[config.mk]
export PLATFORM = ihp-sg13g2
export DESIGN_NAME = icache_refill_ctrl
export DESIGN_NICKNAME = d
export VERILOG_FILES = /design/src/rtl/icache_pkg.sv /design/src/rtl/icache_line_assembler.sv /design/src/rtl/icache_refill_ctrl.sv
export SDC_FILE = /design/constraint.sdc
export NUM_CORES = 1
export LEC_CHECK = 0
export BUFFER_PORTS_ARGS = -buffer_cell sg13g2_buf_1
export CORE_MARGIN = 17
export CORE_UTILIZATION = 46
export CTS_CLUSTER_SIZE = 8
export DETAILED_ROUTE_END_ITERATION = 16
export HOLD_SLACK_MARGIN = 0.05
export PLACE_DENSITY = 0.74
export REMOVE_ABC_BUFFERS = 1
export SETUP_SLACK_MARGIN = 0.4
export SLEW_MARGIN = 20
export SYNTH_ARGS = -nofsm -noshare
export SYNTH_HDL_FRONTEND = slang
export SYNTH_HIERARCHICAL = 1
export SYNTH_SLANG_ARGS = --single-unit
[constraint.sdc]
create_clock -name clk -period 1.4 [get_ports clk]
set_clock_uncertainty 0.2 [all_clocks]
set_input_delay 0.28 -clock clk [delete_from_list [all_inputs] [get_ports clk]]
set_output_delay 0.28 -clock clk [all_outputs]
set_load 0.05 [all_outputs]
[src/rtl/icache_pkg.sv]
// Shared instruction-cache geometry, refill FSM states and line-format helpers.
// The cache array and the refill controller both use these so the line layout cannot drift.
package icache_pkg;

    localparam int ICACHE_NFU     = 2;
    localparam int ICACHE_ENTRIES = 256;
    localparam int ICACHE_PAL     = 56;

    localparam int ICACHE_INDEXW  = $clog2(ICACHE_ENTRIES);
    localparam int ICACHE_OFFSETW = $clog2(ICACHE_NFU * 4);
    localparam int ICACHE_WORDSW  = ICACHE_NFU * 32;
    localparam int ICACHE_TAGW    = ICACHE_PAL - ICACHE_INDEXW - ICACHE_OFFSETW;
    localparam int ICACHE_LINEW   = ICACHE_WORDSW + 1 + ICACHE_TAGW;

    typedef enum logic [2:0] {
        ST_IDLE  = 3'd0,
        ST_REQ   = 3'd1,
        ST_WAIT  = 3'd2,
        ST_WRITE = 3'd3,
        ST_FLUSH = 3'd4
    } refill_state_t;

    // Present-line format: {word0..wordN-1, tag, valid}, word0 in the MSBs.
    function automatic logic [ICACHE_LINEW-1:0] pack_line(
        input logic [ICACHE_WORDSW-1:0] words,
        input logic [ICACHE_TAGW-1:0]   tag,
        input logic                     valid
    );
        return {words, tag, valid};
    endfunction

    function automatic logic [ICACHE_INDEXW-1:0] addr_index(input logic [ICACHE_PAL-1:0] addr);
        return addr[ICACHE_OFFSETW +: ICACHE_INDEXW];
    endfunction

    function automatic logic [ICACHE_TAGW-1:0] addr_tag(input logic [ICACHE_PAL-1:0] addr);
        return addr[ICACHE_PAL-1 -: ICACHE_TAGW];
    endfunction

endpackage

[src/rtl/icache_line_assembler.sv]
// NFU x 32-bit word buffer that collects a cache line one memory word at a time.
// Slot 0 (lowest address) appears in the MSBs of the packed output.
module icache_line_assembler #(
    parameter int NFU   = 2,
    parameter int SLOTW = 1
) (
    input  logic              clk,
    input  logic              rst,
    input  logic              clear,
    input  logic              we,
    input  logic [SLOTW-1:0]  slot,
    input  logic [31:0]       data,
    output logic [NFU*32-1:0] words
);

    logic [31:0] buf_q [NFU];

    always_ff @(posedge clk) begin
        if (rst || clear) begin
            for (int i = 0; i < NFU; i++) begin
                buf_q[i] <= '0;
            end
        end else if (we) begin
            buf_q[slot] <= data;
        end
    end

    always_comb begin
        words = '0;
        for (int i = 0; i < NFU; i++) begin
            words[(NFU-1-i)*32 +: 32] = buf_q[i];
        end
    end

endmodule

[src/rtl/icache_refill_ctrl.sv]
// Instruction-cache refill sequencer: fetches a missing line word by word, writes it
// into the cache array, and walks every entry on a full invalidate.
//
// Handshakes: a miss transfers on a rising edge with miss_valid && miss_ready; a memory
// request transfers on an edge with mem_req_valid && mem_req_ready, and mem_req_valid /
// mem_req_addr hold stable until then; responses have no ready and are only consumed in
// WAIT, anything arriving elsewhere is dropped. At most one request is ever outstanding.
module icache_refill_ctrl
    import icache_pkg::*;
#(
    parameter int NFU                     = ICACHE_NFU,
    parameter int NCACHE_ENTRIES          = ICACHE_ENTRIES,
    parameter int PHYSICAL_ADDRESS_LENGTH = ICACHE_PAL,
    localparam int CACHEINDEX     = $clog2(NCACHE_ENTRIES),
    localparam int CACHELINESIZE  = NFU * 32,
    localparam int CACHELINEINDEX = $clog2(NFU * 4),
    localparam int TAGSIZE        = PHYSICAL_ADDRESS_LENGTH - CACHEINDEX - CACHELINEINDEX,
    localparam int LINEW          = CACHELINESIZE + 1 + TAGSIZE
) (
    input  logic                               clk,
    input  logic                               rst,
    input  logic                               miss_valid,
    input  logic [PHYSICAL_ADDRESS_LENGTH-1:0] miss_address,
    output logic                               miss_ready,
    input  logic                               invalidate_all,
    output logic                               mem_req_valid,
    output logic [PHYSICAL_ADDRESS_LENGTH-1:0] mem_req_addr,
    input  logic                               mem_req_ready,
    input  logic                               mem_resp_valid,
    input  logic [31:0]                        mem_resp_data,
    input  logic                               mem_resp_error,
    output logic                               fill_we,
    output logic [CACHEINDEX-1:0]              fill_index,
    output logic [LINEW-1:0]                   fill_line,
    output logic                               fill_done,
    output logic                               fill_error,
    output logic                               busy,
    output refill_state_t                      dbg_state
);

    localparam int SLOTW = (NFU > 1) ? $clog2(NFU) : 1;
    localparam logic [CACHEINDEX-1:0] LAST_WORD  = CACHEINDEX'(NFU - 1);
    localparam logic [CACHEINDEX-1:0] LAST_ENTRY = CACHEINDEX'(NCACHE_ENTRIES - 1);

    refill_state_t state, state_nx;

    // Shared counter: word slot during a refill, entry index during a flush.
    logic [CACHEINDEX-1:0]              cnt;
    logic                               flush_pending;
    logic                               err_q;
    logic [PHYSICAL_ADDRESS_LENGTH-1:0] base_q;
    logic [CACHEINDEX-1:0]              index_q;
    logic [TAGSIZE-1:0]                 tag_q;
    logic [CACHELINESIZE-1:0]           words;

    logic ready_int;
    logic accept;
    logic resp_ok;
    logic resp_err;
    logic last_word;
    logic flush_last;

    always_comb begin
        ready_int  = !rst && (state == ST_IDLE) && !flush_pending && !invalidate_all;
        accept     = miss_valid && ready_int;
        resp_ok    = (state == ST_WAIT) && mem_resp_valid && !mem_resp_error;
        resp_err   = (state == ST_WAIT) && mem_resp_valid && mem_resp_error;
        last_word  = (cnt == LAST_WORD);
        flush_last = (cnt == LAST_ENTRY);
        state_nx   = state;
        case (state)
            ST_IDLE: begin
                if (invalidate_all || flush_pending) begin
                    state_nx = ST_FLUSH;
                end else if (accept) begin
                    state_nx = ST_REQ;
                end
            end
            ST_REQ: begin
                if (mem_req_ready) begin
                    state_nx = ST_WAIT;
                end
            end
            ST_WAIT: begin
                if (resp_err) begin
                    state_nx = ST_IDLE;
                end else if (resp_ok) begin
                    state_nx = last_word ? ST_WRITE : ST_REQ;
                end
            end
            ST_WRITE: begin
                state_nx = (flush_pending || invalidate_all) ? ST_FLUSH : ST_IDLE;
            end
            ST_FLUSH: begin
                if (flush_last) begin
                    state_nx = ST_IDLE;
                end
            end
            default: state_nx = ST_IDLE;
        endcase
    end

    always_ff @(posedge clk) begin
        if (rst) begin
            state         <= ST_IDLE;
            cnt           <= '0;
            flush_pending <= 1'b0;
            err_q         <= 1'b0;
        end else begin
            state <= state_nx;
            err_q <= resp_err;

            if (accept || state == ST_WRITE || (state == ST_IDLE && state_nx == ST_FLUSH)) begin
                cnt <= '0;
            end else if (resp_ok && !last_word) begin
                cnt <= cnt + 1'b1;
            end else if (state == ST_FLUSH) begin
                cnt <= flush_last ? '0 : cnt + 1'b1;
            end

            // An invalidate seen mid-refill is remembered and honoured once the line lands.
            if (state == ST_FLUSH && flush_last) begin
                flush_pending <= 1'b0;
            end else if (invalidate_all && state != ST_IDLE && state != ST_FLUSH) begin
                flush_pending <= 1'b1;
            end
        end
    end

    always_ff @(posedge clk) begin
        if (accept) begin
            base_q  <= {miss_address[PHYSICAL_ADDRESS_LENGTH-1:CACHELINEINDEX], CACHELINEINDEX'(0)};
            index_q <= addr_index(miss_address);
            tag_q   <= addr_tag(miss_address);
        end
    end

    icache_line_assembler #(
        .NFU   (NFU),
        .SLOTW (SLOTW)
    ) u_assembler (
        .clk   (clk),
        .rst   (rst),
        .clear (accept),
        .we    (resp_ok),
        .slot  (cnt[SLOTW-1:0]),
        .data  (mem_resp_data),
        .words (words)
    );

    // Every output is forced low while reset is held, including the registered pulses.
    always_comb begin
        miss_ready    = ready_int;
        mem_req_valid = !rst && (state == ST_REQ);
        mem_req_addr  = '0;
        if (mem_req_valid) begin
            mem_req_addr = base_q + PHYSICAL_ADDRESS_LENGTH'({cnt[SLOTW-1:0], 2'b00});
        end
        fill_we    = !rst && (state == ST_WRITE || state == ST_FLUSH);
        fill_done  = !rst && (state == ST_WRITE);
        fill_index = '0;
        fill_line  = '0;
        if (fill_done) begin
            fill_index = index_q;
            fill_line  = pack_line(words, tag_q, 1'b1);
        end else if (fill_we) begin
            fill_index = cnt;
        end
        fill_error = !rst && err_q;
        busy       = !rst && (state != ST_IDLE);
        dbg_state  = rst ? ST_IDLE : state;
    end

endmodule

==> flow_summary.ini, run 1 <==
[status]
status = finished, violations left
violations = fanout limit, setup timing

[clock_tree]
cts_buffers = 49
cts_sinks = 130
cts_tree = built
clockBufferDepth = 3
clockRootBuffer = buf_8
cts.clk_slew.worst_paths_ps = 30
clk_latency_ps = 380
cts_max_level = 5

[sta]
hold_violations = 0
rsz0062_at_grt = yes
setup_violations = 307
worstMarginPinSlew_ps = 213.1
drv_slew = 0
fmax_mhz = 520.0
fin_crit_sh_pct = 137.4
fin_crit_ps = 1923
max_slew_margin_pct = 91.50
drv_fanout = 1
fin_ws_ps = -523.3

[logic_synthesis]
syn_inst = 701
synth.top_cell.area_share_pct = 51.67
ys_seq_area_share_pct = 51.67
synth_seq_cells = 130
yosysMostFrequentCell = and2_1
ys_top_cells_by_count = and2_1 (164), dfrbpq_1 (130), nand2_1 (104)
avgSynthCellArea_sq_um = 17.58
ys_types = 34
yosys_most_used_dff = dfrbpq_1
syn-cell-area_sq_um = 12330
yosys.area.top_type = dfrbpq_1
synthTopCellsByArea = dfrbpq_1 (52%), and2_1 (12%), mux2_1 (7.8%), nand2_1 (6.1%), a21oi_2 (3.7%)
synth_warnings = 4

[drt]
drcViolationCount = 0
dr.first_iter.drc_count = 1034
viasPerCell = 6.353
drt-total-wl_um = 56870
firstDrtPassIters = 7
via_count = 8576
post_drt_wl_per_cell_um = 42.12
ant_nets = 0

[final_layout]
antenna_cells = 0
utilization_pct = 95.72
drive_gt1_share_pct = 40.37
fillCellCount = 376
fin_nets = 1445
syn2layout_area_growth_pct = 101.2

[critical_path]
crit_chain = buf_1 > buf_8 > nor2_2 > and2_2 > buf_2 > a22oi_1 > inv_1 > buf_8
cp.required_ps = 920
r2r_start = state[1]
path_buf_inv = 5
crit_type = register to output pin
slowest_delay_ps = 200
cp_slowest_cell = dfrbpq_2
reg2reg_to = tag_q[0]
rrSetupSlack_ps = -370
path_delay_family = buffers and inverters
cp_common_cell = buf_8
cp.arrival_ps = 1440
endpoint_kind = output pin
start_kind = register
worst_r2r_path_depth = 11
crit_path_max_fanout = 7

[global_routing]
top_usage_layer = Metal2
grt_pass1_wl_um = 70920
use_metal2_pct = 43.52
grt_max_degree = 17
grt_pass1_vias = 8011
grtUsagemetal3_pct = 23.22
grt.overflow.total = 0
grtUsagemetal4_pct = 1.731
grt.total_usage_pct = 16.50
antenna_found_initial = 0

[hold_path]
hold_class = primary input to register
min_to = flush_pending
hp-start = invalidate_all
hold_depth = 4

[power_and_ir_drop]
p_leak_nw = 510.0
p_per_area_nw_per_um2 = 489.8
finalPower_w = 0.01215
peakVddDrop_v = 0.008247

[floorplanning]
ios = 278
die_h_um = 197.7
rows = 42
core-area_sq_um = 25910
start_util_pct = 47.57
well_tap_count = 0
die_area_sq_um = 39080
die_x_um = 197.7

[job]
maxCapViolCount = 0

[placed_design]
routabilityCongestion = 0.5609
pre_cts_ws_ps = -300.5
port_buffers = 272
dp_hpwl_um = 26060
cell usage in the layout (no fill, tap or decap), drive strengths merged:
cell / synthesis / layout
a21o: 1 / 1
a21oi: 75 / 75
a221oi: 1 / 1
a22oi: 9 / 9
and2: 164 / 164
and3: 1 / 1
and4: 1 / 1
buf: 60 / 489
dfrbpq: 130 / 130
dlygate4sd3: 0 / 89
inv: 16 / 18
mux2: 53 / 53
nand2: 134 / 134
nand2b: 4 / 4
nand3: 4 / 4
nand3b: 1 / 1
nand4: 3 / 3
nor2: 9 / 9
nor2b: 5 / 5
nor3: 4 / 4
nor4: 3 / 3
o21ai: 8 / 8
or2: 4 / 4
or3: 7 / 7
tiehi: 2 / 130
tielo: 1 / 2
xnor2: 1 / 1
worst max path at each step:
stage	cells past startpoint	from	slack [ps]	endpoint
detailed placement	8	rst	-300	fill_index[2]
global placement	8	rst	-280	fill_line[92]
global route	8	state[0]	-550	fill_index[2]
finish	8	state[0]	-520	fill_index[1]
CTS	7	state[2]	-390	fill_line[41]
floorplan	4	rst	-2580	fill_index[0]
sequential cells by signal, summed over array words and instances, names as in the netlist:
| signal | cells |
|---|---|
| err_q | 1 |
| cnt | 8 |
| base_q | 1 |
| u_assembler/buf_q | 64 |
| flush_pending | 1 |
| tag_q | 45 |
| state | 3 |
| index_q | 7 |
worst min-delay path, stage by stage:
cell	delay, ps
buf_1	80
buf_1	90
nor2_1	100
nor3_1	90
per-stage QoR:
stage	TNS (ps)	std cells	area (sq um)	hold slack, ps
global placement	-47160	1167	19040	83.18
detailed placement	-53290	1167	19040	86.20
floorplan	-569220	770	12490	76.62
global route	-122730	1350	24800	88.11
finish	-108160	1350	24800	107.6
CTS	-78860	1334	23960	-2.166
layout make-up:
cell class / instances / area (sq um) / share of cell area, %
Timing Repair Buffer: 529 / 10400 / 41.93
Sequential cell: 130 / 6381 / 25.73
Tie cell: 132 / 958.0 / 3.863
Clock inverter: 2 / 10.89 / 0.04390
Multi-Input combinational cell: 492 / 5452 / 21.98
Inverter: 16 / 96.16 / 0.3877
Clock buffer: 49 / 1504 / 6.065
what timing repair did:
| item | CTS | global route |
|---|---|---|
| hold buffers | 89 | 0 |
| setup buffers | 27 | 16 |
| pin swaps | 30 | 16 |
| endpoints found under the hold margin | 121 | 0 |
| setup endpoints to repair | 311 | 311 |
| resized for setup | 188 | 109 |
report_power, final:
part / internal (W) / switching, W / total [W]
Clock: 0.00339 / 0.00165 / 0.00505
Combinational: 0.000680 / 0.000533 / 0.00121
Sequential: 0.00556 / 0.000326 / 0.00589
layer usage:
layer | vias to the layer above | wire (um)
Metal5 | - | 227
Metal3 | 780 | 22340
Metal4 | 32 | 7101
Metal2 | 4211 | 27200
Metal1 | 3553 | -
kinds of logic after synthesis:
kind of cell / synth area share (%)
flip-flops: 51.67
buffers and inverters: 6.993
XOR/XNOR: 0.1178
multiplexers: 7.802
AND/OR/NAND/NOR: 24.75
AO/OA/AOI/OAI: 8.492
other: 0.1767
Power figures use the tool's default switching activity.
==> inputs of run 2 (changes only) <==
--- a/config.mk
+++ b/config.mk
@@ -5,13 +5,14 @@
 export SDC_FILE = /design/constraint.sdc
 export NUM_CORES = 1
 export LEC_CHECK = 0
+export ABC_AREA = 1
 export BUFFER_PORTS_ARGS = -buffer_cell sg13g2_buf_1
 export CORE_MARGIN = 17
-export CORE_UTILIZATION = 46
+export CORE_UTILIZATION = 47
 export CTS_CLUSTER_SIZE = 8
 export DETAILED_ROUTE_END_ITERATION = 16
 export HOLD_SLACK_MARGIN = 0.05
-export PLACE_DENSITY = 0.74
+export PLACE_DENSITY = 0.75
 export REMOVE_ABC_BUFFERS = 1
 export SETUP_SLACK_MARGIN = 0.4
 export SLEW_MARGIN = 20
==> run 2 against run 1 <==
The flow still finishes with violations (fanout limit, setup timing). Fmax grew 0.26%. Combinational power is 30% higher. Critical endpoint is now fill_index[5]. Register-to-register slack better by 70 ps. Wire length decreased by 13%. Global-route usage shrank 2.2 points. Die area increased by 3.1%. Critical path depth up 3. Critical path type unchanged. Count of clock-buffer cells in the layout unchanged.
==> flow_summary.ini, run 2 <==
[drt]
ant_nets = 0
post_drt_wl_per_cell_um = 33.11
firstDrtPassIters = 4
viasPerCell = 5.960
drt-total-wl_um = 49200
dr.first_iter.drc_count = 848
metal2_length_um = 27280
via_count = 8856
metal4_length_um = 5427
drcViolationCount = 0
wl_metal3_um = 16470

[logic_synthesis]
synth_seq_cells = 130
ys_top_cells_by_count = nand2_1 (135), dfrbpq_1 (130), nor2_1 (115)
ys_seq_area_share_pct = 48.76
synth.top_cell.area_share_pct = 48.76
syn-cell-area_sq_um = 13060
avgSynthCellArea_sq_um = 15.58
ys_types = 29
syn_inst = 838
yosys_most_used_dff = dfrbpq_1
yosys.area.top_type = dfrbpq_1
synthTopCellsByArea = dfrbpq_1 (49%), nand2_1 (7.5%), nor2_1 (6.4%), nand4_1 (5.3%), a21oi_1 (4.4%)
yosysMostFrequentCell = nand2_1
synth_warnings = 4

[critical_path]
crit_start = state[0]
worst_r2r_path_depth = 15
cp.required_ps = 920
reg2reg_to = u_assembler/buf_q[1][10]
start_kind = register
crit_type = register to output pin
path_delay_family = buffers and inverters
slowest_delay_ps = 190
r2r_start = state[0]
cp_slowest_cell = dfrbpq_2
path_buf_inv = 6
crit_path_max_fanout = 7
cp.arrival_ps = 1440
crit_chain = inv_2 > nor2_2 > inv_2 > nor2_2 > inv_2 > nor2_2 > buf_1 > buf_8 > nand2_1 > o21ai_1 > buf_8
endpoint_kind = output pin
rrSetupSlack_ps = -300

[power_and_ir_drop]
power_frac_clock_pct = 40.3
intPower_w = 0.009531
comb_power_share_pct = 12.9
seq_power_share_pct = 46.8
peakVddDrop_v = 0.01130
switchingPower_w = 0.002616
p_leak_nw = 542.4
swShare_pct = 21.54
p_per_area_nw_per_um2 = 500.8
finalPower_w = 0.01215

[clock_tree]
cts_max_level = 5
clk_latency_ps = 360
cts_buffers = 49
cts_tree = built
cts_sinks = 130
clockBufferDepth = 3
cts.clk_slew.worst_paths_ps = 30
clockRootBuffer = buf_8

[sta]
rsz0062_at_grt = yes
hold_violations = 0
setup_violations = 307
max_slew_margin_pct = 91.20
fin_ws_ps = -518.3
fmax_mhz = 521.3
fin_crit_ps = 1918
worstMarginPinSlew_ps = 220.6
fin_crit_sh_pct = 137.0
drv_slew = 0
drv_fanout = 1
whs_ps = 86.86

[final_layout]
drive_gt1_share_pct = 39.37
max_flop_register = u_assembler/buf_q
multi_input_area_sq_um = 5608
final_common_cell = buf_8
fin_nets = 1581
seq_area_sq_um = 6374
antenna_cells = 0
final_area_sq_um = 24250
layout_common_cells = buf_8 (249), buf_1 (165), tiehi (130)
fillCellCount = 642
finalNonFillerCells = 1486
syn2layout_area_growth_pct = 85.72
largest_register_ffs = 64
top_regs = u_assembler/buf_q (64), tag_q (45), cnt (8)

[floorplanning]
rows = 43
core-area_sq_um = 26990
die_x_um = 200.7
well_tap_count = 0
start_util_pct = 48.38
ios = 278
die_h_um = 200.7
die_area_sq_um = 40280

[global_routing]
grt_max_degree = 17
grt.total_usage_pct = 14.25
grt_pass1_vias = 8094
grt_pass1_wl_um = 63880
antenna_found_initial = 0
grt.overflow.total = 0

[hold_path]
min_to = u_assembler/buf_q[0][16]
hold_depth = 2
hold_class = register to register
hp-start = u_assembler/buf_q[0][16]

[status]
violations = fanout limit, setup timing
status = finished, violations left

[placed_design]
place_area_sq_um = 19310
pre_cts_ws_ps = -206.6
port_buffers = 272
dp.cells = 1322
dp_hpwl_um = 27390
routabilityCongestion = 0.5552

[job]
maxCapViolCount = 0
[run 2: changes by cell type in the layout (fill, tap and decap cells not counted), sizes merged, moves of 4 or more]
cell,change
a21oi,-9
a22oi,-9
and2,-164
buf,+4
inv,+58
mux2,-53
nand2,+26
nand3,+10
nand4,+61
nor2,+158
nor2b,+61
nor3,+4
or3,-7
[run 2: worst max path at each step]
stage                                     endpoint  cells past startpoint
after floorplan           u_assembler/buf_q[0][14]                      9
after global placement            mem_req_addr[18]                      7
after detailed placement          mem_req_addr[45]                      7
after CTS                            fill_line[48]                     11
after global routing              mem_req_addr[36]                     10
final                                fill_index[5]                     11
[run 2: worst min-delay path, stage by stage (launching register included)]
cell      delay [ps]
dfrbpq_1         180
nand2_1           40
nand2_1           40
[run 2: power by group through the flow]
stage	clock network (W)	registers (W)	logic [W]
after floorplan	0	0.00566	0.000572
after global placement	0	0.00566	0.00101
after detailed placement	0	0.00567	0.00106
after CTS	0.00479	0.00564	0.00131
after global routing	0.00508	0.00570	0.00167
final	0.00489	0.00568	0.00157
[run 2: final cells by class]
class,instances,area share (%)
tie cells,132,3.950
clock buffers,49,6.201
repair buffers,534,38.61
flip-flops and latches,130,26.28
inverters,74,1.795
multi-input cells,565,23.12
clock inverters,2,0.04488
[run 2: timing repair]
action / in CTS / in global routing
hold buffers: 90 / 0
endpoints found under the setup margin: 311 / 311
pin swaps: 6 / 11
setup buffers: 5 / 18
gates resized for setup: 142 / 144
endpoints found under the hold margin: 121 / 0
[run 2: cells by family after synthesis]
kind of cell           Yosys count  synth area share (%)
AO/OA/AOI/OAI                   77                 5.432
XOR/XNOR                         6                0.6669
buffers and inverters          140                 12.10
flip-flops                     130                 48.76
other                            3                0.1667
AND/OR/NAND/NOR                482                 32.87
[run 2: stage by stage]
step | utilization, % | TNS, ps
floorplan | - | -371150
global placement | 71.52 | -25810
detailed placement | 71.52 | -37430
finish | 89.85 | -106460
CTS | 86.01 | -82160
global route | 89.85 | -136910
[run 2: per-layer routing]
layer,track usage [%],up-vias,share of wire (%)
Metal4,1.908,6,11
Metal3,17.10,673,33
Metal2,40.93,4239,55
Metal5,0,-,0.049
Metal1,-,3938,-
==> inputs of run 3 (changes only) <==
--- a/config.mk
+++ b/config.mk
@@ -7,15 +7,13 @@
 export LEC_CHECK = 0
 export ABC_AREA = 1
 export BUFFER_PORTS_ARGS = -buffer_cell sg13g2_buf_1
-export CORE_MARGIN = 17
+export CORE_MARGIN = 20
 export CORE_UTILIZATION = 47
 export CTS_CLUSTER_SIZE = 8
 export DETAILED_ROUTE_END_ITERATION = 16
 export HOLD_SLACK_MARGIN = 0.05
 export PLACE_DENSITY = 0.75
-export REMOVE_ABC_BUFFERS = 1
 export SETUP_SLACK_MARGIN = 0.4
-export SLEW_MARGIN = 20
 export SYNTH_ARGS = -nofsm -noshare
 export SYNTH_HDL_FRONTEND = slang
 export SYNTH_HIERARCHICAL = 1
==> run 3 against run 2 <==
The flow still finishes with violations (fanout limit, setup timing). First-iteration DRC count is 7.0% higher. Worst hold slack worse by 1.5 ps. Die area grew 6.1%. Register-to-register slack lost 50 ps. Power hardly changed. Fmax fell by 1.8%. Highest routed layer unchanged.
==> flow_summary.ini, run 3 (synthesis results as in run 2) <==
[clock_tree]
clockBufferDepth = 3
cts.clk_slew.worst_paths_ps = 20
clockRootBuffer = buf_8
cts_sinks = 130
clk_latency_ps = 370
cts_tree = built
cts_max_level = 5
cts_buffers = 49

[final_layout]
largest_register_ffs = 64
multi_input_area_sq_um = 5886
max_flop_register = u_assembler/buf_q
utilization_pct = 90.96
antenna_cells = 0
finalNonFillerCells = 1483
fillCellCount = 600
seq_area_sq_um = 6374
fin_nets = 1578
final_common_cell = buf_8
syn2layout_area_growth_pct = 88.01
top_regs = u_assembler/buf_q (64), tag_q (45), cnt (8)
final_area_sq_um = 24550
layout_common_cells = buf_8 (246), buf_1 (151), nor2_2 (144)
drive_gt1_share_pct = 45.11

[floorplanning]
start_util_pct = 48.38
die_h_um = 206.7
ios = 278
core-area_sq_um = 26990
rows = 43
well_tap_count = 0
die_area_sq_um = 42720
die_x_um = 206.7

[global_routing]
grt.overflow.total = 0
grt.total_usage_pct = 14.18
grt_pass1_wl_um = 67120
grt_pass1_vias = 8380
grt_max_degree = 17
antenna_found_initial = 0

[placed_design]
dp.cells = 1316
port_buffers = 272
dp_hpwl_um = 28120
place_area_sq_um = 20130
pre_cts_ws_ps = -145.7
routabilityCongestion = 0.5630

[status]
violations = fanout limit, setup timing
status = finished, violations left

[job]
maxCapViolCount = 0

[sta]
hold_violations = 0
drv_slew = 0
worstMarginPinSlew_ps = 236.6
rsz0062_at_grt = yes
setup_violations = 306
fin_ws_ps = -552.7
max_slew_margin_pct = 90.57
fmax_mhz = 512.1
fin_crit_sh_pct = 139.5
fin_crit_ps = 1953
tns_ps = -112370
drv_fanout = 1

[critical_path]
cp.required_ps = 920
crit_path_max_fanout = 6
endpoint_kind = output pin
start_kind = register
crit_type = register to output pin
cp.arrival_ps = 1470

[drt]
drt-total-wl_um = 50530
firstDrtPassIters = 8
viasPerCell = 5.930
drcViolationCount = 0
ant_nets = 0
dr.first_iter.drc_count = 907
post_drt_wl_per_cell_um = 34.08
via_count = 8794

[hold_path]
hold_class = register to register

[power_and_ir_drop]
p_per_area_nw_per_um2 = 495.1
peakVddDrop_v = 0.01617
p_leak_nw = 532.1
## run 3: cell count changes in the layout (fill, tap and decap cells not counted), moves of 5 or more
cell and change:
buf_2 +5, nand2_2 +41, buf_1 -14, nor2_2 +18, buf_4 +10, nor2_1 -18, a21oi_2 +11, nand2_1 -41
a21oi_1 -11
## run 3: where the power goes
group	total, W	switching, W	internal, W
clock network	0.00489	0.00151	0.00339
logic	0.00157	0.000990	0.000584
registers	0.00569	0.000132	0.00556
## run 3: final cells by class
type | count | area share [%]
timing repair buffer | 531 | 38.14
tie | 132 | 3.902
sequential | 130 | 25.96
inverter | 74 | 1.855
clock inverter | 2 | 0.04434
multi-input combinational | 565 | 23.97
clock buffer | 49 | 6.126
## run 3: worst paths after layout
check	startpoint	end	slack [ps]	cells past startpoint
worst max-delay path	state[0]	mem_req_addr[42]	-550	10
worst min-delay path	u_assembler/buf_q[1][30]	u_assembler/buf_q[1][30]	90	2
worst max register to register	state[0]	u_assembler/buf_q[0][20]	-350	15
worst min register to register	u_assembler/buf_q[1][30]	u_assembler/buf_q[1][30]	90	2
## run 3: stage by stage
step | hold WS [ps] | power [W]
after floorplan | 66.67 | 0.006491
after global placement | 75.65 | 0.006771
after detailed placement | 78.77 | 0.006837
after CTS | 50.72 | 0.01179
after global routing | 93.25 | 0.01247
final | 85.33 | 0.01216
## run 3: metal layers
layer	routed length (um)	global-route usage [%]
Metal5	64	0
Metal4	5620	2.104
Metal3	17540	17.82
Metal2	27310	39.60
## run 3: what timing repair did
action / 4_1_cts / 5_1_grt
setup buffers: 12 / 15
pin swaps: 14 / 14
resized for setup: 56 / 80
endpoints found under the hold margin: 121 / 0
hold buffers: 89 / 0
setup endpoints to repair: 310 / 311
## run 3: critical path, cell delays in order (launching register included)
cell and delay, ps:
dfrbpq_2 190, inv_2 40, nor2_2 70, inv_2 50
buf_2 80, nor3_2 160, inv_4 100, buf_8 110
buf_16 80, nor2_2 100, buf_8 120
